==> src/rtl/mac_seq_engine.sv <==
`timescale 1ns/1ps
// ---------------------------------------------------------------------------
// mac_seq_engine
//   Sequential unsigned multiply-accumulate engine. Each run takes N operand
//   pairs over a valid/ready handshake. Each pair goes through a W-cycle
//   shift-add multiplier, or skips it when either operand is zero. The
//   products are summed into an ACC_W-bit accumulator. A run either starts
//   from zero (mode=0) or continues from the previous result (mode=1).
//   Carries out of the accumulator set a sticky overflow flag.
//
// Ports
//   clk     in   rising-edge clock
//   rst     in   asynchronous active-low reset
//   stf     in   start request, sampled only while idle
//   mode    in   sampled with stf: 0 = clear accumulator, 1 = accumulate on res
//   in_vld  in   operand pair valid
//   in_a    in   [W]     multiplicand
//   in_b    in   [W]     multiplier
//   in_rdy  out  engine waiting for an operand pair
//   eof     out  engine idle
//   done    out  one-cycle pulse when res has been updated
//   res     out  [ACC_W] result register
//   ovf     out  sticky accumulator overflow
// ---------------------------------------------------------------------------
module mac_seq_engine #(
  parameter int W     = 8,
  parameter int N     = 4,
  parameter int ACC_W = 2*W + $clog2(N)
) (
  input  logic             clk,
  input  logic             rst,
  input  logic             stf,
  input  logic             mode,
  input  logic             in_vld,
  input  logic [W-1:0]     in_a,
  input  logic [W-1:0]     in_b,
  output logic             in_rdy,
  output logic             eof,
  output logic             done,
  output logic [ACC_W-1:0] res,
  output logic             ovf
);

  // The +1 keeps the counters at least one bit wide when N or W is 1.
  localparam int CNT_W = $clog2(N + 1);
  localparam int BIT_W = $clog2(W + 1);

  typedef enum logic [2:0] {
    S_IDLE,
    S_WAIT,
    S_MUL,
    S_ACC,
    S_DONE
  } state_e;

  state_e             state_q;
  logic [ACC_W-1:0]   acc_q;
  logic [ACC_W-1:0]   res_q;
  logic               ovf_q;
  logic [2*W-1:0]     prod_q;
  logic [2*W-1:0]     mcand_q;
  logic [W-1:0]       mplier_q;
  logic [BIT_W-1:0]   bit_cnt_q;
  logic [CNT_W-1:0]   term_cnt_q;
  logic               in_rdy_q;
  logic               eof_q;
  logic               done_q;

  // Partial-product step for the current multiplier bit.
  logic [2*W-1:0]     prod_d;
  // One extra bit catches the carry out of the accumulator.
  logic [ACC_W:0]     acc_sum_d;

  assign prod_d    = prod_q + (mplier_q[0] ? mcand_q : '0);
  assign acc_sum_d = {1'b0, acc_q} + (ACC_W+1)'(prod_q);

  // in_rdy, eof and done are flops. They are set on the same edge as the
  // state change, so they match the state with no path from the inputs.
  always_ff @(posedge clk or negedge rst) begin
    // NOTE: every register is in the async reset, datapath included. A
    // mid-run abort therefore leaves no stale partial product or counter.
    if (!rst) begin
      state_q    <= S_IDLE;
      acc_q      <= '0;
      res_q      <= '0;
      ovf_q      <= 1'b0;
      prod_q     <= '0;
      mcand_q    <= '0;
      mplier_q   <= '0;
      bit_cnt_q  <= '0;
      term_cnt_q <= '0;
      in_rdy_q   <= 1'b0;
      eof_q      <= 1'b1;
      done_q     <= 1'b0;
    end else begin
      // NOTE: sequential state uses non-blocking assignments only. Every
      // branch then reads the pre-edge values, whatever the statement order.
      case (state_q)
        S_IDLE: begin
          if (stf) begin
            state_q    <= S_WAIT;
            term_cnt_q <= '0;
            in_rdy_q   <= 1'b1;
            eof_q      <= 1'b0;
            if (mode) begin
              acc_q <= res_q;
            end else begin
              acc_q <= '0;
              ovf_q <= 1'b0;
            end
          end
        end

        S_WAIT: begin
          if (in_vld) begin
            mcand_q   <= {{W{1'b0}}, in_a};
            mplier_q  <= in_b;
            prod_q    <= '0;
            bit_cnt_q <= '0;
            in_rdy_q  <= 1'b0;
            // A zero operand gives a zero product, so the multiplier is skipped.
            state_q   <= (in_a == '0 || in_b == '0) ? S_ACC : S_MUL;
          end
        end

        S_MUL: begin
          prod_q   <= prod_d;
          mcand_q  <= mcand_q << 1;
          mplier_q <= mplier_q >> 1;
          if (bit_cnt_q == BIT_W'(W - 1)) begin
            state_q <= S_ACC;
          end else begin
            bit_cnt_q <= bit_cnt_q + 1'b1;
          end
        end

        S_ACC: begin
          acc_q      <= acc_sum_d[ACC_W-1:0];
          term_cnt_q <= term_cnt_q + 1'b1;
          if (acc_sum_d[ACC_W]) begin
            ovf_q <= 1'b1;
          end
          if (term_cnt_q == CNT_W'(N - 1)) begin
            state_q <= S_DONE;
            res_q   <= acc_sum_d[ACC_W-1:0];
            done_q  <= 1'b1;
          end else begin
            state_q  <= S_WAIT;
            in_rdy_q <= 1'b1;
          end
        end

        S_DONE: begin
          state_q <= S_IDLE;
          done_q  <= 1'b0;
          eof_q   <= 1'b1;
        end

        default: begin
          state_q  <= S_IDLE;
          in_rdy_q <= 1'b0;
          done_q   <= 1'b0;
          eof_q    <= 1'b1;
        end
      endcase
    end
  end

  assign in_rdy = in_rdy_q;
  assign eof    = eof_q;
  assign done   = done_q;
  assign res    = res_q;
  assign ovf    = ovf_q;

endmodule

==> config.mk <==
export PLATFORM = asap7
export DESIGN_NAME = mac_seq_engine
export DESIGN_NICKNAME = d
export VERILOG_FILES = /design/src/rtl/mac_seq_engine.sv
export SDC_FILE = /design/constraint.sdc
export NUM_CORES = 1
export LEC_CHECK = 0
export ABC_AREA = 1
export BUFFER_PORTS_ARGS = -buffer_cell BUFx3_ASAP7_75t_R
export CAP_MARGIN = 20
export CORE_ASPECT_RATIO = 0.6
export CORE_MARGIN = 1
export CORE_UTILIZATION = 62
export CORNER = TC
export CTS_BUF_LIST = BUFx16f_ASAP7_75t_R
export DETAILED_ROUTE_END_ITERATION = 12
export PLACE_DENSITY = 0.83
export SYNTH_ARGS = -nofsm -noshare
export SYNTH_HDL_FRONTEND = slang
export SYNTH_SLANG_ARGS = --single-unit
export TNS_END_PERCENT = 1
==> constraint.sdc <==
# times in ps, capacitances in fF
create_clock -name clk -period 400 [get_ports clk]
set_clock_uncertainty 5 [all_clocks]
set_input_delay 40 -clock clk [delete_from_list [all_inputs] [get_ports clk]]
set_output_delay 40 -clock clk [all_outputs]
set_load 5 [all_outputs]
==> asap7_excerpts/config.mk <==
# Excerpt of asap7/config.mk
# A value set with ?= is a default, which the design's own settings replace.
export DONT_USE_CELLS          = *x1p*_ASAP7* *xp*_ASAP7*
export DONT_USE_CELLS          += SDF* ICG*
export IO_PLACER_H             ?= M4
export IO_PLACER_V             ?= M5
export MIN_ROUTING_LAYER       ?= M2
export MIN_CLK_ROUTING_LAYER   ?= M4
export MAX_ROUTING_LAYER       ?= M7
==> asap7_excerpts/tech.lef <==
# Excerpt of asap7/lef/asap7_tech_1x_201209.lef
LAYER M2
  TYPE ROUTING ;
  DIRECTION HORIZONTAL ;
  WIDTH 0.018 ;
  PITCH 0.045 0.036 ;
END M2
LAYER M3
  TYPE ROUTING ;
  DIRECTION VERTICAL ;
  PITCH 0.036 ;
  WIDTH 0.018 ;
END M3
LAYER M4
  TYPE ROUTING ;
  DIRECTION HORIZONTAL ;
  PITCH 0.048 ;
  WIDTH 0.024 ;
END M4
LAYER M5
  TYPE ROUTING ;
  DIRECTION VERTICAL ;
  PITCH 0.048 ;
  WIDTH 0.024 ;
END M5
LAYER M6
  TYPE ROUTING ;
  DIRECTION HORIZONTAL ;
  PITCH 0.064 ;
  WIDTH 0.032 ;
END M6
LAYER M7
  TYPE ROUTING ;
  DIRECTION VERTICAL ;
  PITCH 0.064 ;
  WIDTH 0.032 ;
  TYPE ROUTING ;
  DIRECTION VERTICAL ;
END M7
# Excerpt of asap7/lef/asap7sc7p5t_28_R_1x_220121a.lef
SITE asap7sc7p5t
  CLASS CORE ;
  SIZE 0.054 BY 0.270 ;
END asap7sc7p5t
==> asap7_excerpts/setRC.tcl <==
# Excerpt of asap7/setRC.tcl
# Resistance in kohm and capacitance in fF, per um of wire. Final timing uses extracted values instead.
set_layer_rc -layer M2 -resistance 4.62311E-02 -capacitance 1.84542E-01
set_layer_rc -layer M3 -resistance 3.63251E-02 -capacitance 1.53955E-01
set_layer_rc -layer M4 -resistance 2.03083E-02 -capacitance 1.89434E-01
set_layer_rc -layer M5 -resistance 1.93005E-02 -capacitance 1.71593E-01
set_layer_rc -layer M6 -resistance 1.18619E-02 -capacitance 1.76146E-01
set_layer_rc -layer M7 -resistance 1.25311E-02 -capacitance 1.47030E-01
set_wire_rc -signal -resistance 3.23151E-02 -capacitance 1.73323E-01
set_wire_rc -clock -resistance 5.13971E-02 -capacitance 1.44549E-01
==> asap7_excerpts/cells.lib <==
/* Excerpt of the cell library that the flow read, with its values unchanged. It holds, for a
   selection of cell families, the type with the most instances after synthesis (run 1). It also
   covers part of the worst setup path after layout (run 1). Some of that path's arcs have their
   delay table, with only the index points near the path's slews and loads. Of an arc's conditions,
   only those that set its delay on the path are kept. The other tables are samples, cut to their
   first index points. Units and nominal conditions, the same in each file, are given once.
   Everything else is left out. */
/* asap7/lib/NLDM/asap7sc7p5t_AO_RVT_TT_nldm_211120.lib.gz */
library (asap7sc7p5t_AO_RVT_TT_nldm_211120) {
  delay_model : table_lookup;
  capacitive_load_unit (1,ff);
  leakage_power_unit : "1pW";
  time_unit : "1ps";
  voltage_unit : "1V";
  nom_temperature : 25;
  nom_voltage : 0.7;
  operating_conditions (PVT_0P7V_25C) {
    process : 1;
    temperature : 25;
    voltage : 0.7;
  }
  cell (AO21x1_ASAP7_75t_R) {
    area : 0.08748;
    leakage_power () {
      value : 121.333;
    }
    pin (Y) {
      direction : output;
      function : "(A1 * A2) + (B)";
    }
    pin (A1) {
      direction : input;
      capacitance : 0.556025;
    }
    pin (A2) {
      direction : input;
      capacitance : 0.57002;
    }
    pin (B) {
      direction : input;
      capacitance : 0.570737;
    }
  }
}
/* asap7/lib/NLDM/asap7sc7p5t_INVBUF_RVT_TT_nldm_220122.lib.gz */
library (asap7sc7p5t_INVBUF_RVT_TT_nldm_211120) {
  cell (INVx1_ASAP7_75t_R) {
    area : 0.04374;
    leakage_power () {
      value : 51.1588;
    }
    pin (Y) {
      direction : output;
      function : "!A";
    }
    pin (A) {
      direction : input;
      capacitance : 0.619928;
    }
  }
}
/* asap7/lib/NLDM/asap7sc7p5t_SEQ_RVT_TT_nldm_220123.lib */
library (asap7sc7p5t_SEQ_RVT_TT_nldm_220123) {
  lu_table_template (delay_template_7x7) {
    variable_1 : input_net_transition;
    variable_2 : total_output_net_capacitance;
  }
  power_lut_template (passive_power_template_7x1) {
    variable_1 : input_transition_time;
  }
  cell (DFFASRHQNx1_ASAP7_75t_R) {
    area : 0.37908;
    leakage_power () {
      value : 288.555;
    }
    pin (QN) {
      direction : output;
      function : "IQN";
      timing () {
        related_pin : "CLK";
        timing_sense : non_unate;
        timing_type : rising_edge;
        cell_rise (delay_template_7x7) {
          index_1 ("10, 20");
          index_2 ("2.88, 5.76");
          values ( \
            "66.7304, 80.8384", \
            "70.0939, 84.197" \
          );
        }
      }
    }
    pin (CLK) {
      direction : input;
      capacitance : 0.462899;
      internal_power () {
        when : "(!D * !RESETN * !SETN * !QN)";
        rise_power (passive_power_template_7x1) {
          index_1 ("5, 10, 20");
          values ( \
            "0.267014, 0.264108, 0.259228" \
          );
        }
      }
    }
    pin (D) {
      direction : input;
      capacitance : 0.561679;
    }
    pin (RESETN) {
      direction : input;
      capacitance : 0.73979;
    }
    pin (SETN) {
      direction : input;
      capacitance : 1.07945;
    }
    ff (IQN,IQNN) {
      clear : "!SETN";
      clocked_on : "CLK";
      next_state : "!D";
      preset : "!RESETN";
    }
  }
}
/* asap7/lib/NLDM/asap7sc7p5t_SIMPLE_RVT_TT_nldm_211120.lib.gz */
library (asap7sc7p5t_SIMPLE_RVT_TT_nldm_211120) {
  lu_table_template (delay_template_7x7_x1) {
    variable_1 : input_net_transition;
    variable_2 : total_output_net_capacitance;
  }
  cell (FAx1_ASAP7_75t_R) {
    area : 0.20412;
    pin (CON) {
      direction : output;
      function : "(!A * !B) + (!A * !CI) + (!B * !CI)";
      timing () {
        related_pin : "CI";
        timing_sense : negative_unate;
        timing_type : combinational;
        when : "(!A * B)";
        cell_rise (delay_template_7x7_x1) {
          index_1 ("20, 40, 80");
          index_2 ("1.44, 2.88, 5.76");
          values ( \
            "28.9828, 40.3977, 63.193", \
            "35.5839, 47.0042, 69.6555", \
            "46.6601, 60.2238, 83.0802" \
          );
        }
      }
    }
    pin (SN) {
      direction : output;
      function : "(A * B * !CI) + (A * !B * CI) + (!A * B * CI) + (!A * !B * !CI)";
    }
    pin (A) {
      direction : input;
      capacitance : 1.82696;
    }
    pin (B) {
      direction : input;
      capacitance : 1.99671;
    }
    pin (CI) {
      direction : input;
      capacitance : 1.49446;
    }
  }
  cell (NAND2x1_ASAP7_75t_R) {
    area : 0.08748;
    pin (Y) {
      direction : output;
      function : "(!A) + (!B)";
      timing () {
        related_pin : "B";
        timing_sense : negative_unate;
        timing_type : combinational;
        cell_fall (delay_template_7x7_x1) {
          index_1 ("20, 40");
          index_2 ("1.44, 2.88, 5.76");
          values ( \
            "13.1088, 17.7457, 25.9856", \
            "16.8992, 23.1671, 32.7547" \
          );
        }
      }
    }
    pin (A) {
      direction : input;
      capacitance : 0.990183;
    }
    pin (B) {
      direction : input;
      capacitance : 0.990331;
    }
  }
  cell (NOR2x1_ASAP7_75t_R) {
    area : 0.08748;
    leakage_power () {
      value : 82.0628;
    }
    pin (Y) {
      direction : output;
      function : "(!A * !B)";
      timing () {
        related_pin : "B";
        timing_sense : negative_unate;
        timing_type : combinational;
        cell_fall (delay_template_7x7_x1) {
          index_1 ("40, 80");
          index_2 ("0.72, 1.44, 2.88");
          values ( \
            "15.2783, 19.5744, 26.2043", \
            "20.1884, 25.9605, 35.1044" \
          );
        }
      }
    }
    pin (A) {
      direction : input;
      capacitance : 1.00136;
    }
    pin (B) {
      direction : input;
      capacitance : 1.01718;
    }
  }
}
The excerpt's cells in the synthesized netlist (run 1)
- instances and area (cell type ; number ; total area (um^2)):
    INVx1 ; 126 ; 5.511
    NOR2x1 ; 104 ; 9.098
    DFFASRHQNx1 ; 90 ; 34.117
    AO21x1 ; 75 ; 6.561
    NAND2x1 ; 74 ; 6.474
    FAx1 ; 2 ; 0.408
    types not in the excerpt (38) ; 322 ; 37.602
    total ; 793 ; 99.771

Slew, load and delay along the final worst setup path (run 1)
With extracted wires. A load is pins plus wire; the timer also models wire resistance, so a delay can differ from the table's value at that load.
- path kind: register to register
- launch clock arrival: 50.1 ps
- arc by arc (cell type ; arc ; transitions ; input wire delay (ps) ; input slew (ps) ; output load (fF) ; cell delay (ps) ; output arrival (ps)):
    DFFASRHQNx1 ; CLK->QN ; rise->rise ; 0.0 ; 13.2 ; 4.78 ; 76.9 ; 127.0
    NOR2x1 ; B->Y ; rise->fall ; 0.3 ; 57.5 ; 2.61 ; 28.6 ; 155.9
    FAx1 ; CI->CON ; fall->rise ; 0.1 ; 31.3 ; 2.82 ; 43.6 ; 199.7
    INVx1 ; A->Y ; rise->fall ; 0.1 ; 68.7 ; 1.29 ; 20.8 ; 220.6
    NAND3x1 ; B->Y ; fall->rise ; 0.1 ; 23.7 ; 1.06 ; 20.2 ; 240.8
    AOI21x1 ; A2->Y ; rise->fall ; 0.1 ; 26.4 ; 3.60 ; 21.0 ; 261.9
    NAND2x1 ; B->Y ; fall->rise ; 0.4 ; 29.7 ; 2.18 ; 22.8 ; 285.1
    NAND2x1 ; B->Y ; rise->fall ; 0.2 ; 27.3 ; 2.22 ; 17.2 ; 302.5
    NAND2x1 ; B->Y ; fall->rise ; 0.2 ; 22.4 ; 2.22 ; 20.7 ; 323.5
    NAND2x1 ; B->Y ; rise->fall ; 0.1 ; 27.1 ; 1.82 ; 15.8 ; 339.4
    XNOR2x1 ; B->Y ; fall->fall ; 0.2 ; 19.1 ; 2.08 ; 26.7 ; 366.3
    OAI21x1 ; A2->Y ; fall->rise ; 0.1 ; 20.8 ; 0.77 ; 14.5 ; 380.9
- arrival: 381.0 ps
- data required time: 420.6 ps
- path slack: 39.6 ps

==> results of run 1 <==
layout by cell type (no fill, tap or decap), types with 5 or more instances in the layout:
master	count
XNOR2x2_ASAP7_75t_R	6
NOR2x1_ASAP7_75t_R	104
BUFx16f_ASAP7_75t_R	9
AO21x1_ASAP7_75t_R	75
OAI22x1_ASAP7_75t_R	9
DFFASRHQNx1_ASAP7_75t_R	90
OAI21x1_ASAP7_75t_R	60
OR4x1_ASAP7_75t_R	5
NOR2x2_ASAP7_75t_R	6
AO32x1_ASAP7_75t_R	19
BUFx3_ASAP7_75t_R	57
AND3x1_ASAP7_75t_R	10
NAND2x2_ASAP7_75t_R	13
INVx1_ASAP7_75t_R	126
TIEHIx1_ASAP7_75t_R	90
XOR2x2_ASAP7_75t_R	26
OR3x1_ASAP7_75t_R	11
AOI21x1_ASAP7_75t_R	54
NAND2x1_ASAP7_75t_R	74
OA21x2_ASAP7_75t_R	15
AND2x2_ASAP7_75t_R	24
final cells by class:
class                           count  area [sq um]  share of cell area [%]
Inverter                          131         5.847                   5.199
Tap cell                           72         2.100                   1.867
Tie cell                           90         3.937                   3.501
Clock inverter                      7         1.108                  0.9853
Multi-Input combinational cell    542         57.26                   50.91
Sequential cell                    90         34.12                   30.34
Timing Repair Buffer               59         5.205                   4.629
Clock buffer                        9         2.887                   2.567
cells by family (layout without fill, tap and decap cells):
kind of cell / Yosys count / after routing / share of synthesized area (%)
flip-flops: 90 / 90 / 34.20
other: 1 / 90 / 0.04384
buffers and inverters: 160 / 206 / 8.374
AND/OR/NAND/NOR: 259 / 259 / 24.46
adder cells (fa/ha/maj): 5 / 5 / 0.8037
XOR/XNOR: 34 / 34 / 5.495
AO/OA/AOI/OAI: 244 / 244 / 26.63
power breakdown:
part | internal (W) | switching, W
Sequential | 0.000355 | 0.000105
Clock | 0.000166 | 0.000126
Combinational | 0.000358 | 0.000553
Total | 0.000878 | 0.000784
metal layers:
layer	GRT usage, %	up-vias
M1	-	2731
M2	30.63	3951
M3	21.70	513
M4	2.720	42
M5	2.062	0
M6	0	0
M7	0	-
cells in the mapped netlist, types with 2 or more instances:
library cell	number
OA21x2_ASAP7_75t_R	15
NOR2x2_ASAP7_75t_R	6
AO21x2_ASAP7_75t_R	2
AOI21x1_ASAP7_75t_R	54
BUFx3_ASAP7_75t_R	4
AO32x1_ASAP7_75t_R	19
AND3x4_ASAP7_75t_R	2
MAJx2_ASAP7_75t_R	3
FAx1_ASAP7_75t_R	2
BUFx6f_ASAP7_75t_R	2
OR4x1_ASAP7_75t_R	5
XNOR2x2_ASAP7_75t_R	6
XOR2x2_ASAP7_75t_R	26
NAND3x1_ASAP7_75t_R	2
BUFx2_ASAP7_75t_R	22
AO21x1_ASAP7_75t_R	75
OR2x2_ASAP7_75t_R	2
AOI22x1_ASAP7_75t_R	2
AND3x1_ASAP7_75t_R	10
OA211x2_ASAP7_75t_R	3
OR3x1_ASAP7_75t_R	11
DFFASRHQNx1_ASAP7_75t_R	90
NAND2x2_ASAP7_75t_R	13
INVx1_ASAP7_75t_R	126
OAI22x1_ASAP7_75t_R	9
NOR2x1_ASAP7_75t_R	104
NAND2x1_ASAP7_75t_R	74
OAI21x1_ASAP7_75t_R	60
AND2x2_ASAP7_75t_R	24
OR3x2_ASAP7_75t_R	4
INVx2_ASAP7_75t_R	3
worst paths after layout:
check / slack [ps] / startpoint / depth (start not counted) / endpoint
setup / recovery: 40 / acc_q[0] / 11 / acc_q[14]
hold / removal: 6 / in_b[7] / 2 / mplier_q[7]
setup reg to reg: 40 / acc_q[0] / 11 / acc_q[14]
hold reg to reg: 50 / bit_cnt_q[3] / 1 / bit_cnt_q[3]
max in group asynchronous: 273 / rst / 3 / mcand_q[3]
min in group asynchronous: 8 / rst / 2 / res[13]
flip-flops by register name (all words and copies together) (netlist names), 3 cells and up:
name	flops
prod_q	16
mplier_q	8
state_q	3
acc_q	18
bit_cnt_q	4
res	18
term_cnt_q	3
mcand_q	16
metrics by stage:
step / setup WS [ps] / cell area (sq um) / util [%]
after floorplan: 41.99 / 103.7 / -
after global placement: 55.24 / 108.4 / 68.38
after detailed placement: 46.02 / 108.4 / 68.38
after CTS: 41.59 / 112.5 / 70.94
after global routing: 23.62 / 112.5 / 70.94
final: 39.61 / 112.5 / 70.94
what timing repair did:
action / CTS / global route
endpoints found under the hold margin: 9 / 0
resized for setup: 0 / 0
hold buffers: 1 / 0
==> out/summary.txt, run 1 <==
=================================================================================================
Setup repair after global routing missed its margin                                            no
Max cap viols                                                                                   0
Total wire length                                                                         1985 um
Number of standard cells in the layout, taps in and fillers out                              1000
Vias per cell                                                                               7.237
Final clock period utilization by the worst path                                           90.10%
Power per unit of standard cell area                                                 14780 nW/um^2
Run status                                                                           finished clean
Clock slew at the register clock pins of the worst setup and hold paths                     16 ps
Post-Syn Area per Cell                                                               0.1258 sq um
Top cells by area in the synthesized netlist                                         DFFASRHQNx1_ASAP7_75t_R 34%, NOR2x1_ASAP7_75t_R 9.1%, OAI21x1_ASAP7_75t_R 7.0%
Highest cell delay on the worst timing path                                                 77 ps
Vias after detailed routing                                                                  7237
Hold Slack                                                                               6.200 ps
Final critical delay including setup and external delays                                 360.4 ps
Floorplan row count                                                                            36
Total instance count after detailed placement                                                 983
Post-detailed-placement half-perimeter wirelength                                         1568 um
Number of synthesized register bits                                                            90
Starting DRC count in detailed routing                                                        156
Routed wl M3                                                                               896 um
DRC viols                                                                                       0
Count of buffers added by post-CTS timing repair for setup                                      0
Floorplan die width                                                                      18.38 um
CTS tree                                                                                     done
Clock buffers created by TritonCTS                                                              9
Combined global-route utilization of all metal layers                                      11.63%
Overall die area                                                                      217.3 sq um
Via count of the first global-routing pass                                                   6560
Setup violators final                                                                           0
Post-synthesis cell area                                                              99.77 sq um
Cell taking the most area after synthesis                                            DFFASRHQNx1_ASAP7_75t_R
Pin count of the biggest net entering global routing                                           35
GRT overflow                                                                                    0
Fraction of final layout cells with drive strength greater than 1                          20.26%
Core Footprint                                                                        158.5 sq um
Number of buffers and inverters on the critical path                                            1
Root Driver                                                                          BUFx16f_ASAP7_75t_R
Global-route wire length before repair                                                    3267 um
Delay-heaviest family, CP                                                            simple AND/OR/NAND/NOR gates
Sum Neg Setup Slack                                                                          0 ps
Vertical die dimension                                                                   11.83 um
Proportion of synthesized chip area in sequential cells                                    34.20%
Remaining number of nets flagged by the antenna check after routing                             0
Level count of the clock H-tree                                                                 3
Transition at the pin with the smallest max-transition slack                             124.5 ps
Critical path start-end classification                                               flip-flop to flip-flop
Largest voltage drop on the vdd net                                                       5358 uV
Clk sinks                                                                                      90
Pre-Repair DR Iteration Count                                                                   4
Kind of path behind the tightest hold check                                          input port to flip-flop
Routability congestion estimate from global placement                                      0.6059
Cell leakage power                                                                       86.40 nW
Share of flip-flops with an asynchronous set or reset after synthesis                      100.0%
Req. time, crit path                                                                       421 ps
Wire length on M4                                                                          272 um
Peak clock frequency supported by timing                                                2.775 GHz
CP startpoint kind                                                                      flip-flop
Synth top area share                                                                       34.20%
Most used cell, CP                                                                   NAND2x1_ASAP7_75t_R
Diodes inserted                                                                                 0
Peak fanout along the critical path                                                             4
Data arrival, critical path                                                                381 ps
Number of buffers on the longest clock path                                                     2
Number of input and output port buffers inserted                                               42
Syn Inst Count                                                                                793
Tightest slew margin relative to the limit                                                 61.09%
Fin nets                                                                                      946
Wire length on M2                                                                          779 um
Count of filler cells inserted in the layout                                                  878
Commonest register cell after synthesis                                              DFFASRHQNx1_ASAP7_75t_R
Ys Warns                                                                                        1
Insertion delay of the later-clocked pin in the worst-skew pair                             52 ps
Number of distinct library cell variants in the gate-level netlist after synthesis             44
Hold violation total from the final report                                                      0
Slowest CP cell                                                                      DFFASRHQNx1_ASAP7_75t_R
Area Growth Syn to Fin                                                                     12.71%
Max Transition Viols Final                                                                      0
Top routing layer in use                                                                       M5
Effective utilization at floorplan                                                         62.94%
Cell breakdown of the critical path                                                  NOR2x1 > FAx1 > INVx1 > NAND3x1 > AOI21x1 > NAND2x1 > NAND2x1 > NAND2x1 > NAND2x1 > XNOR2x1 > OAI21x1
Type of destination of the critical path                                                flip-flop
Total power consumption of the routed design                                           0.001662 W
Routed wirelength normalized by instance count                                           1.985 um
I/O pin count                                                                                  43
=================================================================================================
(Power assumes the default switching activity.)
==> run 2: changes to the inputs <==
--- a/config.mk
+++ b/config.mk
@@ -10,11 +10,10 @@
 export CAP_MARGIN = 20
 export CORE_ASPECT_RATIO = 0.6
 export CORE_MARGIN = 1
-export CORE_UTILIZATION = 62
+export CORE_UTILIZATION = 45
 export CORNER = TC
 export CTS_BUF_LIST = BUFx16f_ASAP7_75t_R
 export DETAILED_ROUTE_END_ITERATION = 12
-export PLACE_DENSITY = 0.83
 export SYNTH_ARGS = -nofsm -noshare
 export SYNTH_HDL_FRONTEND = slang
 export SYNTH_SLANG_ARGS = --single-unit
==> constraint.sdc (replaced) <==
# times in ps, capacitances in fF
create_clock -name clk -period 400 [get_ports clk]
set_clock_uncertainty 5 [all_clocks]
set_input_delay 20 -clock clk [delete_from_list [all_inputs] [get_ports clk]]
set_output_delay 20 -clock clk [all_outputs]
set_load 5 [all_outputs]
==> run 2 against run 1 <==
Setup slack worse by 2.9 ps. Critical endpoint is now prod_q[10]. First-iteration DRC count fell by 12%. Critical path depth decreased by 3. Core utilization decreased by 19 points. Routed wire length rose by 8.8%. Largest power group unchanged. Non-clock buffer count increased by 4. Clock power shrank 8.6%. Critical path type unchanged. Sequential power about the same. Global-route usage is 2.2 points lower.
==> out/summary.txt, run 2 (synthesis gave the netlist of run 1 again) <==
======================================================================================
Routed wl M3                                                                    978 um
Wire length on M2                                                               958 um
Routability congestion estimate from global placement                           0.5916
Floorplan row count                                                                 42
Run status                                                                finished clean
Setup repair after global routing missed its margin                                 no
CTS tree                                                                          done
Portion of total power attributed to sequential cells                            27.9%
Power per unit of standard cell area                                      14580 nW/um^2
Relative contribution of combinational cells to total power                      55.8%
Level count of the clock H-tree                                                      3
Clock buffers created by TritonCTS                                                   9
Number of input and output port buffers inserted                                    42
Count of buffers added by post-CTS timing repair for setup                           0
Kind of path behind the tightest hold check                               input port to flip-flop
Total wire length                                                              2159 um
Global-route wire length before repair                                         3428 um
CTS resizes                                                                          0
Peak clock frequency supported by timing                                     2.753 GHz
Max cap viols                                                                        0
Fraction of power spent switching nets                                          46.76%
Diodes inserted                                                                      0
Hold violation total from the final report                                           0
Final setup margin                                                            36.71 ps
Transition at the pin with the smallest max-transition slack                  227.4 ps
Max Transition Viols Final                                                           0
Vertical die dimension                                                        13.53 um
Clock slew at the register clock pins of the worst setup and hold paths          13 ps
Final clock period utilization by the worst path                                90.82%
Routed wirelength normalized by instance count                                2.129 um
Req. time, crit path                                                            423 ps
Sum Neg Setup Slack                                                               0 ps
Most common library cell in the layout ignoring fill and taps             INVx1_ASAP7_75t_R
Tightest slew margin relative to the limit                                      28.94%
P_int                                                                      0.0008724 W
Pin count of the biggest net entering global routing                                65
Pre-Repair DR Iteration Count                                                        4
Type of destination of the critical path                                     flip-flop
Post-detailed-placement half-perimeter wirelength                              1692 um
Final critical delay including setup and external delays                      363.3 ps
Combined global-route utilization of all metal layers                           9.471%
Via count of the first global-routing pass                                        6622
Highest-count cells in the layout ignoring fill and taps                  127 x INVx1_ASAP7_75t_R, 104 x NOR2x1_ASAP7_75t_R, 90 x DFFASRHQNx1_ASAP7_75t_R, 90 x TIEHIx1_ASAP7_75t_R, 75 x AO21x1_ASAP7_75t_R
Vias after detailed routing                                                       7285
Effective utilization at floorplan                                              45.90%
Utilization after layout                                                        51.69%
Fin nets                                                                           950
Setup violators final                                                                0
Vias per cell                                                                    7.184
Area Growth Syn to Fin                                                          12.63%
Root Driver                                                               BUFx16f_ASAP7_75t_R
Part of the power in the clock network                                           16.3%
Starting DRC count in detailed routing                                             137
DP Worst Slack                                                                43.86 ps
GRT overflow                                                                         0
Fraction of final layout cells with drive strength greater than 1               20.32%
Peak fanout along the critical path                                                 34
Clk sinks                                                                           90
Wire length on M4                                                               185 um
Number of buffers on the longest clock path                                          2
Insertion delay of the later-clocked pin in the worst-skew pair                  52 ps
Cell leakage power                                                            86.22 nW
Data arrival, critical path                                                     387 ps
Remaining number of nets flagged by the antenna check after routing                  0
Largest voltage drop on the vdd net                                            5694 uV
Total instance count after detailed placement                                      993
Floorplan die width                                                           21.22 um
Core Footprint                                                             217.4 sq um
DRC viols                                                                            0
Total net switching power                                                  0.0007663 W
I/O pin count                                                                       43
Overall die area                                                           287.2 sq um
Number of standard cells in the layout, taps in and fillers out                   1014
CP startpoint kind                                                           flip-flop
Critical path start-end classification                                    flip-flop to flip-flop
======================================================================================
run 2: final timing paths:
kind	startpoint	to	slack [ps]	depth (start not counted)
setup / recovery	state_q[2]	prod_q[10]	37	8
hold / removal	in_b[1]	mplier_q[1]	4	3
setup reg to reg	state_q[2]	prod_q[10]	37	8
hold reg to reg	bit_cnt_q[3]	bit_cnt_q[3]	50	1
max in group asynchronous	rst	term_cnt_q[2]	273	3
min in group asynchronous	rst	mplier_q[3]	11	2
run 2: power by group through the flow:
stage | combinational [W] | sequential (W) | clock (W)
detailed placement | 0.000907 | 0.000463 | 0
global placement | 0.000899 | 0.000461 | 0
CTS | 0.000914 | 0.000459 | 0.000270
floorplan | 0.000803 | 0.000442 | 0
global route | 0.000958 | 0.000465 | 0.000277
finish | 0.000914 | 0.000458 | 0.000267
run 2: area by class of cell:
class / count / area, sq um
tap: 84 / 2.449
inverter: 131 / 5.847
timing repair buffer: 63 / 5.584
tie: 90 / 3.937
multi-input combinational: 542 / 57.26
sequential: 90 / 34.12
clock buffer: 9 / 2.887
fill: 1126 / 105.0
clock inverter: 5 / 0.2916
run 2: per-layer routing:
| metal | vias up | share of wire (%) | GRT usage [%] |
|---|---|---|---|
| M2 | 4088 | 44 | 24.84 |
| M6 | 0 | 0 | 0 |
| M1 | 2736 | - | - |
| M5 | 0 | 1.7 | 1.796 |
| M7 | - | 0 | 0 |
| M4 | 40 | 8.6 | 2.492 |
| M3 | 421 | 45 | 17.26 |
run 2: critical path: stages, from the launching register on:
cell and delay [ps]:
DFFASRHQNx1_ASAP7_75t_R 72, INVx1_ASAP7_75t_R 22, NOR2x1_ASAP7_75t_R 25, BUFx3_ASAP7_75t_R 35, NAND2x2_ASAP7_75t_R 19, BUFx6f_ASAP7_75t_R 35, INVx1_ASAP7_75t_R 69, OAI21x1_ASAP7_75t_R 26
OAI21x1_ASAP7_75t_R 16
run 2: stage by stage:
stage          area (sq um)  total power, W  hold WS, ps
3_5_place_dp          108.7        0.001370        43.05
5_1_grt               112.4        0.001701        4.676
3_3_place_gp          108.7        0.001360        42.60
4_1_cts               112.4        0.001642        2.245
2_1_floorplan         103.7        0.001245       -11.67
6_report              112.4        0.001639        4.375
run 2: what timing repair did:
item | CTS | global route
setup endpoints to repair | 0 | 0
hold endpoints to repair | 10 | 0
hold buffers | 7 | 0
==> run 3: changes to the inputs <==
--- a/config.mk
+++ b/config.mk
@@ -8,12 +8,15 @@
 export ABC_AREA = 1
 export BUFFER_PORTS_ARGS = -buffer_cell BUFx3_ASAP7_75t_R
 export CAP_MARGIN = 20
+export CELL_PAD_IN_SITES_DETAIL_PLACEMENT = 0
+export CELL_PAD_IN_SITES_GLOBAL_PLACEMENT = 2
 export CORE_ASPECT_RATIO = 0.6
 export CORE_MARGIN = 1
-export CORE_UTILIZATION = 45
+export CORE_UTILIZATION = 41
 export CORNER = TC
 export CTS_BUF_LIST = BUFx16f_ASAP7_75t_R
 export DETAILED_ROUTE_END_ITERATION = 12
+export PLACE_DENSITY_LB_ADDON = 0.1
 export SYNTH_ARGS = -nofsm -noshare
 export SYNTH_HDL_FRONTEND = slang
 export SYNTH_SLANG_ARGS = --single-unit
==> run 3 against run 2 <==
Final area rose by 0.39%. Sequential share of layout area shrank 0.12 points. Clock-buffer cell count unchanged. Worst hold slack got worse by 1.6 ps. Clock power is 3% higher. Critical path type unchanged. Highest routed layer unchanged.
==> out/summary.txt, run 3 (synthesis gave the netlist of run 1 again) <==
======================================================================================
Run status                                                                finished clean
Overall die area                                                           311.8 sq um
Utilization after layout                                                        47.27%
Level count of the clock H-tree                                                      3
Pre-Repair DR Iteration Count                                                        4
Final critical delay including setup and external delays                      353.0 ps
Max Transition Viols Final                                                           0
Total net switching power                                                  0.0007721 W
Fin nets                                                                           951
Core Footprint                                                             238.6 sq um
Data arrival, critical path                                                     376 ps
Fraction of power spent switching nets                                          46.83%
Vias after detailed routing                                                       7231
Multi-input combinational cell area                                        57.26 sq um
Peak clock frequency supported by timing                                     2.833 GHz
Cell leakage power                                                            86.78 nW
Vertical die dimension                                                        14.08 um
Fraction of final layout cells with drive strength greater than 1               20.47%
Starting DRC count in detailed routing                                             153
Post-detailed-placement half-perimeter wirelength                              1730 um
Count of filler cells inserted in the layout                                      1271
Max cap viols                                                                        0
Peak fanout along the critical path                                                  4
Hold violation total from the final report                                           0
Flip-flop and latch area                                                   34.12 sq um
Req. time, crit path                                                            423 ps
GRT overflow                                                                         0
Type of destination of the critical path                                     flip-flop
Root Driver                                                               BUFx16f_ASAP7_75t_R
Part of the power in the clock network                                           16.7%
Via count of the first global-routing pass                                        6647
Diodes inserted                                                                      0
Routability congestion estimate from global placement                           0.5908
Number of buffers on the longest clock path                                          2
Area Growth Syn to Fin                                                          13.06%
Tightest slew margin relative to the limit                                      42.23%
Total wire length                                                              2199 um
Effective utilization at floorplan                                              41.81%
Portion of total power attributed to sequential cells                            27.6%
Floorplan row count                                                                 44
Setup violators final                                                                0
Most common library cell in the layout ignoring fill and taps             INVx1_ASAP7_75t_R
Combined global-route utilization of all metal layers                           8.951%
Global-route wire length before repair                                         3464 um
Insertion delay of the later-clocked pin in the worst-skew pair                  53 ps
Final clock period utilization by the worst path                                88.26%
Pin count of the biggest net entering global routing                                55
CTS tree                                                                          done
Floorplan die width                                                           22.14 um
Clk sinks                                                                           90
Vias per cell                                                                    7.082
Routed wirelength normalized by instance count                                2.154 um
CP startpoint kind                                                           flip-flop
Power per unit of standard cell area                                      14620 nW/um^2
Number of input and output port buffers inserted                                    42
DRC viols                                                                            0
I/O pin count                                                                       43
Relative contribution of combinational cells to total power                      55.7%
Remaining number of nets flagged by the antenna check after routing                  0
Largest voltage drop on the vdd net                                            4215 uV
Clock slew at the register clock pins of the worst setup and hold paths          13 ps
Kind of path behind the tightest hold check                               input port to flip-flop
Clock buffers created by TritonCTS                                                   9
Sum Neg Setup Slack                                                               0 ps
Transition at the pin with the smallest max-transition slack                  184.9 ps
Setup repair after global routing missed its margin                                 no
Critical path start-end classification                                    flip-flop to flip-flop
P_int                                                                      0.0008766 W
Highest-count cells in the layout ignoring fill and taps                  128 x INVx1_ASAP7_75t_R, 104 x NOR2x1_ASAP7_75t_R, 90 x DFFASRHQNx1_ASAP7_75t_R, 90 x TIEHIx1_ASAP7_75t_R, 75 x AO21x1_ASAP7_75t_R
======================================================================================
## run 3: cell types whose count changed in the layout (fill, tap and decap cells not counted), sizes merged
cell and delta:
BUF +1, INV +2
## run 3: metal layers
metal / vias up / wire length, um / track usage [%]
M7: - / 0 / 0
M6: 0 / 0 / 0
M5: 0 / 32 / 1.363
M4: 41 / 169 / 2.211
M3: 375 / 975 / 16.24
M2: 4075 / 1022 / 24.01
M1: 2740 / - / -
## run 3: metrics by stage
step / hold slack (ps) / power [W] / instances / instance area (sq um) / setup WS [ps]
2_1_floorplan: -11.67 / 0.001245 / 882 / 103.7 / 41.99
3_3_place_gp: 42.00 / 0.001371 / 998 / 108.9 / 50.15
3_5_place_dp: 41.85 / 0.001376 / 998 / 108.9 / 44.93
4_1_cts: 1.526 / 0.001658 / 1021 / 112.8 / 46.45
5_1_grt: 1.051 / 0.001718 / 1021 / 112.8 / 28.06
6_report: 2.749 / 0.001649 / 1021 / 112.8 / 46.96
## run 3: final cells by class
type / count / share of cell area (%)
Clock inverter: 7 / 0.4136
Timing Repair Buffer: 64 / 5.080
Tie cell: 90 / 3.490
Inverter: 131 / 5.183
Clock buffer: 9 / 2.559
Tap cell: 88 / 2.275
Sequential cell: 90 / 30.24
Multi-Input combinational cell: 542 / 50.76
## run 3: final timing paths
path	from	endpoint	slack (ps)	cells after the start
worst max-delay path	acc_q[0]	acc_q[14]	47	11
worst min-delay path	in_b[1]	mplier_q[1]	3	3
worst max register to register	acc_q[0]	acc_q[14]	47	11
worst min register to register	bit_cnt_q[3]	bit_cnt_q[3]	50	1
max in group asynchronous	rst	res[10]	268	3
min in group asynchronous	rst	mplier_q[3]	4	2
## run 3: power by group through the flow
stage / Clock (W) / Combinational [W] / Sequential (W)
after floorplan: 0 / 0.000803 / 0.000442
after global placement: 0 / 0.000911 / 0.000460
after detailed placement: 0 / 0.000915 / 0.000461
after CTS: 0.000279 / 0.000922 / 0.000457
after global routing: 0.000287 / 0.000967 / 0.000463
final: 0.000275 / 0.000919 / 0.000455
## run 3: what timing repair did
action,4_1_cts,5_1_grt
setup buffers,0,0
hold buffers,7,0
endpoints found under the hold margin,33,0
gates resized for setup,0,0
## run 3: critical path, cell delays in order, from the launching register on
cell,delay [ps]
DFFASRHQNx1_ASAP7_75t_R,75
NOR2x1_ASAP7_75t_R,28
FAx1_ASAP7_75t_R,43
INVx1_ASAP7_75t_R,20
NAND3x1_ASAP7_75t_R,21
AOI21x1_ASAP7_75t_R,21
NAND2x1_ASAP7_75t_R,23
NAND2x1_ASAP7_75t_R,17
NAND2x1_ASAP7_75t_R,20
NAND2x1_ASAP7_75t_R,15
XNOR2x1_ASAP7_75t_R,26
OAI21x1_ASAP7_75t_R,14
